[config.mk]
export PLATFORM = ihp-sg13g2
export DESIGN_NAME = op_route_dispatcher
export DESIGN_NICKNAME = d
export VERILOG_FILES = /design/src/rtl/op_route_pkg.sv /design/src/rtl/op_route_slot.sv /design/src/rtl/op_route_dispatcher.sv
export SDC_FILE = /design/constraint.sdc
export NUM_CORES = 1
export LEC_CHECK = 0
export BUFFER_PORTS_ARGS = -buffer_cell sg13g2_buf_2
export CAP_MARGIN = 25
export CORE_MARGIN = 20
export CORE_UTILIZATION = 57
export DETAILED_ROUTE_END_ITERATION = 6
export GPL_TIMING_DRIVEN = 0
export HOLD_SLACK_MARGIN = 0.1
export MAX_ROUTING_LAYER = Metal4
export PLACE_DENSITY = 0.88
export SLEW_MARGIN = 20
export SYNTH_ARGS = -nofsm -noshare
export SYNTH_HDL_FRONTEND = slang
export SYNTH_SLANG_ARGS = --single-unit
[constraint.sdc]
create_clock -name clk -period 2.5 [get_ports clk]
set_input_delay 0.25 -clock clk [delete_from_list [all_inputs] [get_ports clk]]
set_output_delay 0.25 -clock clk [all_outputs]
set_load 0.1 [all_outputs]
[src/rtl/op_route_pkg.sv]
`default_nettype none
// =============================================================================
// op_route_pkg : default op-word ID map and ID-to-channel decode helper
// Rev 1.0
// =============================================================================
package op_route_pkg;

   localparam int         OP_W_DEF        = 16;
   localparam int         ID_LSB_DEF      = 8;
   localparam int         ID_W_DEF        = 4;
   localparam int         N_TASK_DEF      = 6;
   localparam int         TASK_BASE_DEF   = 1;
   localparam int         N_PERIPH_DEF    = 5;
   localparam int         PERIPH_BASE_DEF = 10;
   localparam int         CTRL_ID_DEF     = 15;
   localparam logic [7:0] RST_CMD_DEF     = 8'h01;
   localparam int         CH_IDX_W        = 8;

   typedef struct packed {
      logic                mapped;
      logic [CH_IDX_W-1:0] idx;
   } chan_sel_t;

   // Slot 0 is ctrl, tasks follow from slot 1, peripherals follow the tasks.
   function automatic chan_sel_t id_to_channel(
      input int unsigned id,
      input int unsigned task_base,
      input int unsigned n_task,
      input int unsigned periph_base,
      input int unsigned n_periph,
      input int unsigned ctrl_id
   );
      chan_sel_t sel;
      sel.mapped = 1'b0;
      sel.idx    = '0;
      if (id == ctrl_id) begin
         sel.mapped = 1'b1;
      end else if (id >= task_base && id < task_base + n_task) begin
         sel.mapped = 1'b1;
         sel.idx    = CH_IDX_W'(1 + id - task_base);
      end else if (id >= periph_base && id < periph_base + n_periph) begin
         sel.mapped = 1'b1;
         sel.idx    = CH_IDX_W'(1 + n_task + id - periph_base);
      end
      return sel;
   endfunction

endpackage
`default_nettype wire

[src/rtl/op_route_slot.sv]
`default_nettype none
// =============================================================================
// op_route_slot : single-entry valid/ready holding register for one channel
// Rev 1.0
// =============================================================================
module op_route_slot #(
   parameter int OP_W = 16
) (
   input  logic            clk,
   input  logic            rst_n,
   input  logic            clr,
   input  logic            wr_en,
   input  logic [OP_W-1:0] wr_op,
   input  logic            rd_ready,
   output logic [OP_W-1:0] op,
   output logic            valid
);

   logic [OP_W-1:0] op_d, op_q;
   logic            valid_d, valid_q;

   // Write wins over a same-cycle pop; clear wins over both. The word is kept on clear.
   always_comb begin
      op_d    = op_q;
      valid_d = valid_q;
      if (valid_q && rd_ready) begin
         valid_d = 1'b0;
      end
      if (wr_en) begin
         op_d    = wr_op;
         valid_d = 1'b1;
      end
      if (clr) begin
         valid_d = 1'b0;
      end
   end

   always_ff @(posedge clk or negedge rst_n) begin
      if (!rst_n) begin
         op_q    <= '0;
         valid_q <= 1'b0;
      end else begin
         op_q    <= op_d;
         valid_q <= valid_d;
      end
   end

   assign op    = op_q;
   assign valid = valid_q;

endmodule
`default_nettype wire

[src/rtl/op_route_dispatcher.sv]
`default_nettype none
// =============================================================================
// op_route_dispatcher : registered op-word router with soft-reset and drop count
// Rev 1.0
// =============================================================================
module op_route_dispatcher
   import op_route_pkg::*;
#(
   parameter int          OP_W        = OP_W_DEF,
   parameter int          ID_LSB      = ID_LSB_DEF,
   parameter int          ID_W        = ID_W_DEF,
   parameter int          N_TASK      = N_TASK_DEF,
   parameter int          TASK_BASE   = TASK_BASE_DEF,
   parameter int          N_PERIPH    = N_PERIPH_DEF,
   parameter int          PERIPH_BASE = PERIPH_BASE_DEF,
   parameter int          CTRL_ID     = CTRL_ID_DEF,
   parameter logic [7:0]  RST_CMD     = RST_CMD_DEF,
   parameter int          RST_PULSE   = 4,
   parameter int          CNT_W       = 8,
   localparam int         NCH         = 1 + N_TASK + N_PERIPH
) (
   input  logic                clk,
   input  logic                rst_n,
   input  logic [OP_W-1:0]     in_op,
   input  logic                in_valid,
   output logic                in_ready,
   output logic [NCH*OP_W-1:0] ch_op,
   output logic [NCH-1:0]      ch_valid,
   input  logic [NCH-1:0]      ch_ready,
   output logic                soft_rst_n,
   output logic                drop_pulse,
   output logic [CNT_W-1:0]    drop_cnt
);

   localparam int         PCNT_W  = (RST_PULSE > 1) ? $clog2(RST_PULSE) : 1;
   localparam logic [0:0] ST_IDLE = 1'b0;
   localparam logic [0:0] ST_RST  = 1'b1;

   if ((TASK_BASE < 1) || (PERIPH_BASE < 1) ||
       (TASK_BASE + N_TASK > CTRL_ID) || (PERIPH_BASE + N_PERIPH > CTRL_ID) ||
       !((TASK_BASE + N_TASK <= PERIPH_BASE) || (PERIPH_BASE + N_PERIPH <= TASK_BASE)) ||
       (CTRL_ID >= (1 << ID_W)) || (ID_LSB + ID_W > OP_W) || (OP_W < 8) ||
       (RST_PULSE < 1)) begin : g_bad_id_map
      $error("op_route_dispatcher: illegal ID map or parameter set");
   end

   logic [0:0]        state_d, state_q;
   logic [PCNT_W-1:0] pcnt_d, pcnt_q;
   logic              drop_pulse_d, drop_pulse_q;
   logic [CNT_W-1:0]  drop_cnt_d, drop_cnt_q;

   logic [ID_W-1:0]   in_id;
   chan_sel_t         in_sel;
   logic [NCH-1:0]    hit;
   logic [NCH-1:0]    wr_en;
   logic              blocked;
   logic              is_rst_cmd;
   logic              fire;
   logic              slot_clr;
   logic              drop;

   assign in_id = in_op[ID_LSB +: ID_W];

   // Decode and acceptance; unmapped ops are never blocked by a channel.
   always_comb begin
      in_sel = id_to_channel(32'(in_id), TASK_BASE, N_TASK, PERIPH_BASE, N_PERIPH, CTRL_ID);
      hit    = '0;
      for (int k = 0; k < NCH; k++) begin
         hit[k] = in_sel.mapped && (int'(in_sel.idx) == k);
      end
      blocked    = |(hit & ch_valid & ~ch_ready);
      is_rst_cmd = hit[0] && (in_op[7:0] == RST_CMD);
      fire       = in_valid && in_ready;
      slot_clr   = fire && is_rst_cmd;
      drop       = fire && !in_sel.mapped;
      wr_en      = (fire && !is_rst_cmd) ? hit : '0;
   end

   always_ff @(posedge clk or negedge rst_n) begin
      if (!rst_n) begin
         state_q      <= ST_IDLE;
         pcnt_q       <= '0;
         drop_pulse_q <= 1'b0;
         drop_cnt_q   <= '0;
      end else begin
         state_q      <= state_d;
         pcnt_q       <= pcnt_d;
         drop_pulse_q <= drop_pulse_d;
         drop_cnt_q   <= drop_cnt_d;
      end
   end

   // pcnt counts down the remaining soft-reset cycles after the first.
   always_comb begin
      state_d = state_q;
      pcnt_d  = pcnt_q;
      case (state_q)
         ST_IDLE: begin
            if (slot_clr) begin
               state_d = ST_RST;
               pcnt_d  = PCNT_W'(RST_PULSE - 1);
            end
         end
         ST_RST: begin
            if (pcnt_q == '0) begin
               state_d = ST_IDLE;
            end else begin
               pcnt_d = pcnt_q - PCNT_W'(1);
            end
         end
         default: state_d = ST_IDLE;
      endcase
   end

   always_comb begin
      in_ready     = (state_q == ST_IDLE) && !blocked;
      soft_rst_n   = (state_q != ST_RST);
      drop_pulse_d = drop;
      drop_cnt_d   = drop_cnt_q;
      if (drop && (drop_cnt_q != '1)) begin
         drop_cnt_d = drop_cnt_q + CNT_W'(1);
      end
   end

   assign drop_pulse = drop_pulse_q;
   assign drop_cnt   = drop_cnt_q;

   for (genvar k = 0; k < NCH; k++) begin : g_slot
      op_route_slot #(
         .OP_W(OP_W)
      ) u_slot (
         .clk      (clk),
         .rst_n    (rst_n),
         .clr      (slot_clr),
         .wr_en    (wr_en[k]),
         .wr_op    (in_op),
         .rd_ready (ch_ready[k]),
         .op       (ch_op[k*OP_W +: OP_W]),
         .valid    (ch_valid[k])
      );
   end

endmodule
`default_nettype wire

[ihp-sg13g2_excerpts/config.mk]
# From ihp-sg13g2/config.mk (excerpt)
# The design's config.mk overrides what is set with ?=.
export DONT_USE_CELLS += \
sg13g2_lgcp_1 \
sg13g2_sighold \
sg13g2_slgcp_1 \
sg13g2_dfrbp_2
export IO_PLACER_V ?= Metal2
export IO_PLACER_H ?= Metal3
export CORE_MARGIN ?= 17.5
export PLACE_DENSITY ?= 0.65
export MIN_ROUTING_LAYER    ?= Metal2
export MAX_ROUTING_LAYER    ?= Metal5
[ihp-sg13g2_excerpts/tech.lef]
# From ihp-sg13g2/lef/sg13g2_tech.lef (excerpt)
LAYER Metal2
  TYPE ROUTING ;
  DIRECTION VERTICAL ;
  PITCH 0.48 ;
  WIDTH 0.20 ;
END Metal2
LAYER Metal3
  TYPE ROUTING ;
  DIRECTION HORIZONTAL ;
  PITCH 0.42 ;
  WIDTH 0.20 ;
END Metal3
LAYER Metal4
  TYPE ROUTING ;
  DIRECTION VERTICAL ;
  PITCH 0.48 ;
  WIDTH 0.20 ;
END Metal4
LAYER Metal5
  TYPE ROUTING ;
  DIRECTION HORIZONTAL ;
  PITCH 0.42 ;
  WIDTH 0.20 ;
END Metal5
# From ihp-sg13g2/lef/sg13g2_stdcell.lef (excerpt)
SITE CoreSite
  CLASS CORE ;
  SIZE 0.48 BY 3.78 ;
END CoreSite
[ihp-sg13g2_excerpts/setRC.tcl]
# From ihp-sg13g2/setRC.tcl (excerpt)
# Resistance in kohm and capacitance in pF, per um of wire. Final timing uses extracted values instead.
set_layer_rc -layer Metal2 -resistance 2.53519E-03 -capacitance 1.69121E-04
set_layer_rc -layer Metal3 -resistance 1.54329E-03 -capacitance 1.82832E-04
set_layer_rc -layer Metal4 -resistance 6.31424E-04 -capacitance 1.66454E-04
set_layer_rc -layer Metal5 -resistance 6.84051E-04 -capacitance 8.57431E-05
set_wire_rc -signal -resistance 2.07259E-03 -capacitance 1.73072E-04
set_wire_rc -clock -resistance 2.48603E-03 -capacitance 1.44812E-04
[ihp-sg13g2_excerpts/cells.lib]
/* Parts of the Liberty data used for synthesis and timing (excerpt, values as in the source).
   Cells: for some kinds of gate, the type with the most instances after synthesis of the first run.
   Some cells of the worst setup path after synthesis of the first run are included. Some of that
   path's arcs have their delay table, with only the index points near the path's slews and loads.
   Further tables are examples, with their first few index points only. Other cells, attributes and
   tables are omitted. */
/* ihp-sg13g2/lib/sg13g2_stdcell_typ_1p20V_25C.lib */
library (sg13g2_stdcell_typ_1p20V_25C) {
  delay_model : table_lookup;
  capacitive_load_unit (1,pf);
  leakage_power_unit : "1pW";
  time_unit : "1ns";
  voltage_unit : "1V";
  input_threshold_pct_fall : 50;
  input_threshold_pct_rise : 50;
  nom_temperature : 25;
  nom_voltage : 1.2;
  output_threshold_pct_fall : 50;
  output_threshold_pct_rise : 50;
  slew_lower_threshold_pct_fall : 20;
  slew_lower_threshold_pct_rise : 20;
  slew_upper_threshold_pct_fall : 80;
  slew_upper_threshold_pct_rise : 80;
  operating_conditions (sg13g2_stdcell_typ_1p20V_25C) {
    process : 1;
    temperature : 25;
    voltage : 1.2;
  }
  power_lut_template (POWER_7x7ds1) {
    variable_1 : input_transition_time;
    variable_2 : total_output_net_capacitance;
  }
  lu_table_template (TIMING_DELAY_7x7ds1) {
    variable_1 : input_net_transition;
    variable_2 : total_output_net_capacitance;
  }
  power_lut_template (passive_POWER_7x1ds1) {
    variable_1 : input_transition_time;
  }
  cell (sg13g2_and4_1) {
    area : 14.5152;
    pin (X) {
      direction : "output";
      function : "(A*B*C*D)";
      timing () {
        related_pin : "C";
        timing_sense : positive_unate;
        timing_type : combinational;
        cell_rise (TIMING_DELAY_7x7ds1) {
          index_1 ("0.0186, 0.0966, 0.174");
          index_2 ("0.001, 0.0234, 0.039");
          values ( \
            "0.135677, 0.218892, 0.264012", \
            "0.163985, 0.247489, 0.292928", \
            "0.185561, 0.270213, 0.315775" \
          );
        }
      }
    }
    pin (A) {
      direction : "input";
      capacitance : 0.00236977;
      rise_capacitance : 0.0023564;
      fall_capacitance : 0.00238314;
    }
    pin (B) {
      direction : "input";
      capacitance : 0.00249579;
      rise_capacitance : 0.00253026;
      fall_capacitance : 0.00246131;
    }
    pin (C) {
      direction : "input";
      capacitance : 0.00249119;
      rise_capacitance : 0.00253497;
      fall_capacitance : 0.00244741;
    }
    pin (D) {
      direction : "input";
      capacitance : 0.00249915;
      rise_capacitance : 0.00255237;
      fall_capacitance : 0.00244592;
    }
  }
  cell (sg13g2_buf_1) {
    area : 7.2576;
    cell_leakage_power : 110.317;
    pin (X) {
      direction : "output";
      function : "A";
    }
    pin (A) {
      direction : "input";
      capacitance : 0.00226339;
      rise_capacitance : 0.00229273;
      fall_capacitance : 0.00223405;
    }
  }
  cell (sg13g2_buf_8) {
    area : 23.5872;
    pin (X) {
      direction : "output";
      function : "A";
      timing () {
        related_pin : "A";
        timing_sense : positive_unate;
        timing_type : combinational;
        cell_rise (TIMING_DELAY_7x7ds1) {
          index_1 ("0.0186, 0.0966");
          index_2 ("0.001, 0.1872");
          values ( \
            "0.0558704, 0.128711", \
            "0.0936785, 0.167695" \
          );
        }
      }
    }
    pin (A) {
      direction : "input";
      capacitance : 0.00856578;
      rise_capacitance : 0.00870885;
      fall_capacitance : 0.00842272;
    }
  }
  cell (sg13g2_dfrbpq_1) {
    area : 48.9888;
    cell_leakage_power : 510.516;
    pin (Q) {
      direction : "output";
      function : "IQ";
      timing () {
        related_pin : "CLK";
        timing_sense : non_unate;
        timing_type : rising_edge;
        cell_fall (TIMING_DELAY_7x7ds1) {
          index_1 ("0.0186, 0.0966");
          index_2 ("0.001, 0.0234");
          values ( \
            "0.154285, 0.209118", \
            "0.191894, 0.246853" \
          );
        }
      }
    }
    pin (CLK) {
      direction : "input";
      capacitance : 0.00276968;
      rise_capacitance : 0.00296935;
      fall_capacitance : 0.00253673;
      internal_power () {
        rise_power (passive_POWER_7x1ds1) {
          index_1 ("0.0186, 0.0966, 0.174");
          values ( \
            "0.0110468, 0.0106605, 0.0106869" \
          );
        }
      }
    }
    pin (D) {
      direction : "input";
      capacitance : 0.00141962;
      rise_capacitance : 0.00140953;
      fall_capacitance : 0.00142972;
    }
    pin (RESET_B) {
      direction : "input";
      capacitance : 0.00508666;
      rise_capacitance : 0.00509659;
      fall_capacitance : 0.00507838;
    }
    ff (IQ,IQN) {
      clear : "RESET_B'";
      clocked_on : "CLK";
      next_state : "D";
    }
  }
  cell (sg13g2_inv_1) {
    area : 5.4432;
    pin (Y) {
      direction : "output";
      function : "!(A)";
      timing () {
        related_pin : "A";
        timing_sense : negative_unate;
        timing_type : combinational;
        cell_rise (TIMING_DELAY_7x7ds1) {
          index_1 ("0.0186, 0.0966, 0.174");
          index_2 ("0.0648, 0.108, 0.18");
          values ( \
            "0.199515, 0.318905, 0.518173", \
            "0.243951, 0.363448, 0.563548", \
            "0.285953, 0.405855, 0.604919" \
          );
        }
      }
    }
    pin (A) {
      direction : "input";
      capacitance : 0.00286745;
      rise_capacitance : 0.0029192;
      fall_capacitance : 0.00281571;
    }
  }
  cell (sg13g2_mux2_1) {
    area : 18.144;
    cell_leakage_power : 246.339;
    pin (X) {
      direction : "output";
      function : "(!S*A0)+(S*A1)";
      internal_power () {
        related_pin : "S";
        rise_power (POWER_7x7ds1) {
          index_1 ("0.0186, 0.0966, 0.174");
          index_2 ("0.001, 0.0234, 0.039");
          values ( \
            "0.00907677, 0.00945737, 0.00948487", \
            "0.00898543, 0.00934673, 0.00940513", \
            "0.00895423, 0.00924473, 0.00930633" \
          );
        }
      }
    }
    pin (A0) {
      direction : "input";
      capacitance : 0.00278055;
      rise_capacitance : 0.00282301;
      fall_capacitance : 0.00273808;
    }
    pin (A1) {
      direction : "input";
      capacitance : 0.00288461;
      rise_capacitance : 0.0029269;
      fall_capacitance : 0.00284232;
    }
    pin (S) {
      direction : "input";
      capacitance : 0.00505031;
      rise_capacitance : 0.00509659;
      fall_capacitance : 0.00500403;
    }
  }
  cell (sg13g2_nand2b_1) {
    area : 9.072;
    cell_leakage_power : 128.618;
    pin (Y) {
      direction : "output";
      function : "!(!A_N*B)";
    }
    pin (A_N) {
      direction : "input";
      capacitance : 0.00224218;
      rise_capacitance : 0.0022721;
      fall_capacitance : 0.00221226;
    }
    pin (B) {
      direction : "input";
      capacitance : 0.00302537;
      rise_capacitance : 0.00314371;
      fall_capacitance : 0.00290704;
    }
  }
  cell (sg13g2_nand4_1) {
    area : 10.8864;
    pin (Y) {
      direction : "output";
      function : "!(A*B*C*D)";
      timing () {
        related_pin : "D";
        timing_sense : negative_unate;
        timing_type : combinational;
        cell_fall (TIMING_DELAY_7x7ds1) {
          index_1 ("0.0186, 0.0966");
          index_2 ("0.001, 0.0234, 0.039");
          values ( \
            "0.0829563, 0.26089, 0.383439", \
            "0.108794, 0.289985, 0.412895" \
          );
        }
      }
    }
    pin (A) {
      direction : "input";
      capacitance : 0.00287103;
      rise_capacitance : 0.00290247;
      fall_capacitance : 0.00283958;
    }
    pin (B) {
      direction : "input";
      capacitance : 0.00301034;
      rise_capacitance : 0.00310698;
      fall_capacitance : 0.00291369;
    }
    pin (C) {
      direction : "input";
      capacitance : 0.00302907;
      rise_capacitance : 0.00313842;
      fall_capacitance : 0.00291972;
    }
    pin (D) {
      direction : "input";
      capacitance : 0.00299934;
      rise_capacitance : 0.00312127;
      fall_capacitance : 0.00287742;
    }
  }
}
### Use of the excerpt's cells after synthesis of the first run

Cells by type
* dfrbpq_1: count 216, area 10581.6 µm²
* mux2_1: count 141, area 2558.3 µm²
* buf_1: count 26, area 188.7 µm²
* nand2b_1: count 22, area 199.6 µm²
* buf_8: count 10, area 235.9 µm²
* nand4_1: count 9, area 98.0 µm²
* and4_1: count 7, area 101.6 µm²
* inv_1: count 4, area 21.8 µm²
* types not in the excerpt (21): count 146, area 1542.1 µm²
* total: count 581, area 15527.5 µm²

### Slew, load and delay along the worst setup path after synthesis of the first run

No wires, ideal clock.

* path type: reg-to-reg
* clock arrival at the launching flip-flop: 0.0000 ns

Arc by arc
* dfrbpq_1: arc CLK->Q, transitions rise->fall, input slew 0.0000 ns, load capacitance 0.0148 pF, arc delay 0.1790 ns, arrival at the output 0.1790 ns
* inv_1: arc A->Y, transitions fall->rise, input slew 0.0539 ns, load capacitance 0.1061 pF, arc delay 0.3338 ns, arrival at the output 0.5127 ns
* nand2_1: arc B->Y, transitions rise->fall, input slew 0.4328 ns, load capacitance 0.0028 pF, arc delay 0.1142 ns, arrival at the output 0.6270 ns
* a221oi_1: arc C1->Y, transitions fall->rise, input slew 0.0776 ns, load capacitance 0.0039 pF, arc delay 0.1040 ns, arrival at the output 0.7310 ns
* buf_4: arc A->X, transitions rise->rise, input slew 0.1184 ns, load capacitance 0.0400 pF, arc delay 0.1535 ns, arrival at the output 0.8845 ns
* buf_16: arc A->X, transitions rise->rise, input slew 0.0593 ns, load capacitance 0.0289 pF, arc delay 0.0812 ns, arrival at the output 0.9657 ns
* and4_1: arc C->X, transitions rise->rise, input slew 0.0231 ns, load capacitance 0.0087 pF, arc delay 0.1659 ns, arrival at the output 1.1316 ns
* buf_8: arc A->X, transitions rise->rise, input slew 0.0705 ns, load capacitance 0.0206 pF, arc delay 0.0888 ns, arrival at the output 1.2204 ns
* nand4_1: arc D->Y, transitions rise->fall, input slew 0.0262 ns, load capacitance 0.0051 pF, arc delay 0.1178 ns, arrival at the output 1.3383 ns
* xnor2_1: arc B->Y, transitions fall->fall, input slew 0.1599 ns, load capacitance 0.0014 pF, arc delay 0.1228 ns, arrival at the output 1.4610 ns

* arrival: 1.4610 ns
* required time: 2.3624 ns
* slack: 0.9014 ns

==> results of run 1 <==
-- registers in the layout, indices dropped and copies added (netlist names) --
signal and count:
pcnt_q 2, drop_cnt 8, state_q 1, drop_pulse 1, g_slot.u_slot.op 192, g_slot.u_slot.valid 12
-- power groups by stage --
stage	registers (mW)	logic, mW	clock network (mW)
final	5.73	3.34	2.70
after global routing	5.78	3.43	2.83
after CTS	5.73	3.36	2.71
after global placement	5.75	3.29	0
after detailed placement	5.76	3.35	0
after floorplan	7.89	0.411	0
-- final timing paths --
check | endpoint | slack (ps) | startpoint
max | g_slot[1].u_slot.op[13] | 190 | in_op[10]
min in group asynchronous | g_slot[5].u_slot.op[0] | 520 | rst_n
min reg2reg | g_slot[1].u_slot.op[11] | 270 | g_slot[1].u_slot.op[11]
max reg2reg | g_slot[1].u_slot.op[13] | 240 | g_slot[1].u_slot.valid
max in group asynchronous | g_slot[7].u_slot.op[15] | 1190 | rst_n
min | g_slot[8].u_slot.op[12] | 160 | in_op[12]
-- per-layer routing --
layer / up-vias / share of wire (%)
Metal5: - / 0
Metal4: 0 / 3.9
Metal3: 130 / 43
Metal2: 2895 / 53
Metal1: 2856 / -
-- cell type report --
class	instances	area, um^2	area share (%)
plain buffers	59	789	4.03
clock buffers	33	1390	7.08
inverters	4	21.8	0.111
multi-input cells	302	4140	21.1
flip-flops and latches	216	10600	54.0
repair buffers	310	2690	13.7
-- kinds of logic after synthesis --
logic type | count (synthesis) | synth area share [%]
flops | 216 | 68.1
simple gates | 129 | 7.89
xor+xnor | 5 | 0.467
compound gates | 27 | 1.80
mux | 141 | 16.5
buf+inv | 63 | 5.22
-- worst max-delay path, delay by kind of cell --
kind	cells	cell delay, ps
AO/OA/AOI/OAI	1	90
buffers and inverters	11	1650
multiplexers	1	200
AND/OR/NAND/NOR	2	300
-- layout by cell type (no fill, tap or decap), types with 4 or more instances in the layout --
master    instances
a21o_1            5
inv_1             4
nor2_1           10
buf_8            15
nand2b_1         22
nand3b_1          5
buf_1            93
nor2b_1          20
and4_1            7
nand4_1           9
o21ai_1          14
buf_16           29
xnor2_1           4
mux2_1          141
or2_1            17
buf_4            22
buf_2           243
nand2_1           7
nand3_1           9
and2_1           18
dfrbpq_1        216
==> results by group, run 1 <==
Die
  • Num ports: 246
  • Well Taps: 0
  • Die X: 205 um
  • Row count: 42
  • Initial Utilization: 59.4%
  • Die Span Y: 205 um
  • Core area: 26,100 um^2
  • Die area: 42,000 um^2

CTS
  • CTS Hold Buffers Added: 0
  • H-tree levels: 2
  • Clock Path Buffers: 3
  • CTS tree: done
  • Post-cts resize count: 0
  • Total setup buffers inserted after CTS: 0
  • Sink Count: 216
  • Worst skew pair latency: 300 ps
  • Clock root cell: buf_8
  • Worst-path clk slew: 30 ps
  • Num CTS Buffers: 32

Placement
  • HPWL after DPL: 29.0 mm
  • Final weighted congestion in routability-driven placement: 0.731
  • Pre-CTS WS: -79.3 ps
  • Buffers on Ports: 243
  • DP Cell Count: 891
  • DP Area: 18,200 um^2

Worst setup path
  • Slowest CP cell: buf_1
  • Critical Path RT: 2680 ps
  • Max incr delay on CP: 280 ps
  • R2R depth: 13
  • Crit path DAT: 2490 ps
  • Setup crit end kind: flip-flop
  • Crit path launch type: primary input
  • CP max FO: 8
  • Crit-path cells: buf_4, buf_8, buf_1, and3_2, a221oi_1, buf_4, buf_1, buf_16, buf_1, nand3b_1, buf_4, buf_1, buf_4, buf_1, mux2_1
  • Setup Crit Path Kind: in2reg
  • CP dominant cell by count: buf_1

Global routing
  • Metal4 Use GR: 1.06%
  • GR Metal3 Demand/Resource: 17.1%
  • Largest net degree at the start of global routing: 9
  • Most Used Layer, Global Route: Metal2
  • Gr ovfl total: 0
  • Metal2 global-route usage: 28.6%
  • GRT Total Usage: 15.7%
  • Initial antenna violation count: 0
  • Vias in the first global route: 6,314
  • First-pass GRT wire length: 53.2 mm

Cells and area
  • Layout cell share with drive strength beyond 1: 33.7%
  • Final core utilization: 75.0%
  • Final #Nets: 956
  • Fill cells: 977
  • Finished Cell Area: 19,600 um^2
  • Area delta synth->final: 26.3%
  • Ant diodes: 0
  • Non-Filler Instances: 924

Route
  • DRC viols: 0
  • TritonRoute pass-1 iters: 4
  • Post-route ant nets: 0
  • Metal4 wire length: 1.44 mm
  • DRT Wirelength: 36.6 mm
  • Wire per inst: 39.6 um
  • First DRT Iteration DRCs: 237
  • Via count: 5,881
  • Metal3 Wirelength: 15.9 mm
  • Metal2 WL: 19.3 mm
  • Vias/cell: 6.36

Pwr
  • Net Sw Frac: 32.7%
  • Reg power frac: 48.7%
  • Leak: 592 nW
  • Internal: 7.92 mW
  • Clk pwr share: 22.9%
  • Max IR drop VDD: 4.71 mV
  • Total power density per cell area: 601 nW/um^2
  • Power Total: 11.8 mW
  • Switching pwr: 3.86 mW
  • Comb pwr share: 28.4%

Logic synthesis
  • Post-Syn Area per Cell: 26.7 um^2
  • Seq/Total Area, Yosys: 68.1%
  • Top cells by count, synth: dfrbpq_1 (216), mux2_1 (141), buf_1 (26)
  • Synth top area cells: dfrbpq_1 (68%), mux2_1 (16%), buf_4 (2.1%), buf_8 (1.5%), nand2b_1 (1.3%)
  • Register bit count reported by yosys: 216
  • Mapped Area: 15,500 um^2
  • Most frequent cell after synthesis: dfrbpq_1
  • Post-synth top area cell: dfrbpq_1
  • Synth cell types: 29
  • Synth top area share: 68.1%
  • Main synth FF type: dfrbpq_1
  • Gate Count Post-Synth: 581
  • Ys Warns: 1
  • Post-Syn Nets: 612

STA
  • PnR worst setup slack: 193 ps
  • Worst Skew: 9.37 ps
  • Final Max Slew Viols: 0
  • Setup TNS: 0 ps
  • Final setup viols: 0
  • Max-fanout violation count: 0
  • Relative slew slack: 86.3%
  • Max Fclk: 434 MHz
  • Final Critical Period: 2310 ps
  • Hold_ws: 161 ps
  • Fin crit share: 92.3%
  • Final hold violations: 0
  • RSZ-0062 raised after global routing: false
  • Tightest Pin Transition: 342 ps

Outcome
  • Outcome: finished clean

Hold path
  • Hold Crit Class: in2reg
  • Worst Hold Depth: 2

Job
  • Max-cap viol count: 0
(Power assumes the default switching activity.)
==> run 2, diff against run 1 <==
Settings changed: CORE_UTILIZATION 57 to 53, PLACE_DENSITY 0.88 to 0.82, REMOVE_ABC_BUFFERS set to 1.
Clock period 2.5 ns to 2.4 ns, I/O delays scaled along.
==> results by group, run 2 (synthesis results as in run 1) <==
Route
  • First DRT Iteration DRCs: 318 (was 237)
  • Metal3 Wirelength: 16.6 mm (was 15.9 mm)
  • DRT Wirelength: 36.2 mm (was 36.6 mm)
  • TritonRoute pass-1 iters: 4 (unchanged)
  • Metal2 WL: 18.9 mm (was 19.3 mm)
  • Metal4 wire length: 688 um (was 1.44 mm)
  • Post-route ant nets: 0 (unchanged)
  • DRC viols: 0 (unchanged)
  • Vias/cell: 6.26 (was 6.36)
  • Via count: 5,631 (was 5,881)
  • Wire per inst: 40.2 um (was 39.6 um)

Die
  • Well Taps: 0 (unchanged)
  • Die Span Y: 211 um (was 205 um)
  • Row count: 44 (was 42)
  • Initial Utilization: 54.6% (was 59.4%)
  • Num ports: 246 (unchanged)
  • Die X: 211 um (was 205 um)
  • Core area: 28,400 um^2 (was 26,100 um^2)
  • Die area: 44,600 um^2 (was 42,000 um^2)

STA
  • Tightest Pin Transition: 385 ps (was 342 ps)
  • RSZ-0062 raised after global routing: false (unchanged)
  • Final setup viols: 0 (unchanged)
  • Final Max Slew Viols: 0 (unchanged)
  • Fin crit share: 93.2%
  • PnR worst setup slack: 163 ps (was 193 ps)
  • Max Fclk: 447 MHz
  • Relative slew slack: 84.7% (was 86.3%)
  • Final hold violations: 0 (unchanged)
  • Max-fanout violation count: 0 (unchanged)
  • Final Critical Period: 2240 ps
  • Worst Skew: 5.95 ps (was 9.37 ps)
  • Hold_ws: 168 ps (was 161 ps)

Cells and area
  • Most common cell after layout, fill and taps aside: buf_2 (unchanged)
  • Non-Filler Instances: 899 (was 924)
  • Layout cell share with drive strength beyond 1: 31.6% (was 33.7%)
  • Final #Nets: 931 (was 956)
  • Area delta synth->final: 22.9% (was 26.3%)
  • Ant diodes: 0 (unchanged)
  • Largest register FFs: 192 (unchanged)
  • Most frequent cells in the layout: buf_2 (247), dfrbpq_1 (216), mux2_1 (141) (was buf_2 (243), dfrbpq_1 (216), mux2_1 (141))

Global routing
  • Gr ovfl total: 0 (unchanged)
  • GRT Total Usage: 14.6% (was 15.7%)
  • Initial antenna violation count: 0 (unchanged)
  • Largest net degree at the start of global routing: 9 (unchanged)
  • Vias in the first global route: 6,007 (was 6,314)
  • First-pass GRT wire length: 52.3 mm (was 53.2 mm)

CTS
  • Sink Count: 216 (unchanged)
  • Worst-path clk slew: 30 ps (about the same)
  • H-tree levels: 2 (unchanged)
  • Worst skew pair latency: 300 ps (about the same)
  • CTS tree: done (unchanged)
  • Clock root cell: buf_8 (unchanged)
  • Clock Path Buffers: 3 (unchanged)
  • Num CTS Buffers: 32 (unchanged)

Worst setup path
  • Setup crit end kind: flip-flop (unchanged)
  • Setup Crit Path Kind: reg2reg (was in2reg)
  • Critical Path RT: 2570 ps (was 2680 ps)
  • Crit path launch type: flip-flop (was primary input)
  • Crit path DAT: 2410 ps (was 2490 ps)
  • CP max FO: 8 (unchanged)

Placement
  • HPWL after DPL: 28.5 mm (was 29.0 mm)
  • Final weighted congestion in routability-driven placement: 0.730 (was 0.731)
  • Pre-CTS WS: -244 ps (was -79.3 ps)
  • DP Cell Count: 864 (was 891)
  • Buffers on Ports: 245 (was 243)

Job
  • Max-cap viol count: 0 (unchanged)

Pwr
  • Leak: 751 nW (was 592 nW)
  • Total power density per cell area: 643 nW/um^2 (was 601 nW/um^2)
  • Power Total: 12.3 mW (was 11.8 mW)
  • Max IR drop VDD: 4.71 mV (about the same)

Outcome
  • Outcome: finished clean (unchanged)

Hold path
  • Hold Crit Class: in2reg (unchanged)
## run 2: cell type report
type,count,area [um^2]
inverter,4,21.8
clock buffer,33,1390
timing repair buffer,344,2940
fill,1197,9340
sequential,216,10600
multi-input combinational,302,4140
## run 2: per-layer routing
layer | vias to the layer above | share of wire, % | track usage [%]
Metal1 | 2793 | - | -
Metal2 | 2749 | 52 | 26.0
Metal3 | 89 | 46 | 17.0
Metal4 | 0 | 1.9 | 0
Metal5 | - | 0 | -
## run 2: what timing repair did
action,CTS,global route
pin swaps,0,1
setup buffers,0,2
endpoints found under the setup margin,9,24
hold buffers,0,0
resized for setup,2,2
## run 2: final timing paths
path,from,end,slack (ps),depth (start not counted)
worst max-delay path,g_slot[1].u_slot.valid,g_slot[4].u_slot.op[15],160,10
worst min-delay path,ch_ready[11],g_slot[11].u_slot.valid,170,3
worst max register to register,g_slot[1].u_slot.valid,g_slot[4].u_slot.op[15],160,10
worst min register to register,g_slot[5].u_slot.op[11],g_slot[5].u_slot.op[11],270,1
max in group asynchronous,rst_n,g_slot[9].u_slot.op[7],1150,6
min in group asynchronous,rst_n,g_slot[9].u_slot.op[14],470,3
## run 2: where the power goes
part | total (mW) | switching [mW] | internal (mW)
Clock | 2.82 | 0.987 | 1.84
Combinational | 3.45 | 2.77 | 0.683
Sequential | 5.98 | 0.273 | 5.71
## run 2: critical path: stages (launching register included)
cell,delay (ps)
dfrbpq_1,180
nand2b_1,60
o21ai_1,90
a221oi_1,160
buf_1,170
buf_1,170
buf_1,180
and4_1,300
buf_1,300
buf_1,280
mux2_1,220
## run 2: per-stage QoR
| stage | util [%] | area, um^2 | TNS [ps] |
|---|---|---|---|
| floorplan | - | 14700 | -438 |
| global placement | 59.7 | 17000 | -170240 |
| detailed placement | 62.2 | 17700 | -4920 |
| CTS | 67.1 | 19100 | 0 |
| global route | 67.1 | 19100 | 0 |
| finish | 67.1 | 19100 | 0 |
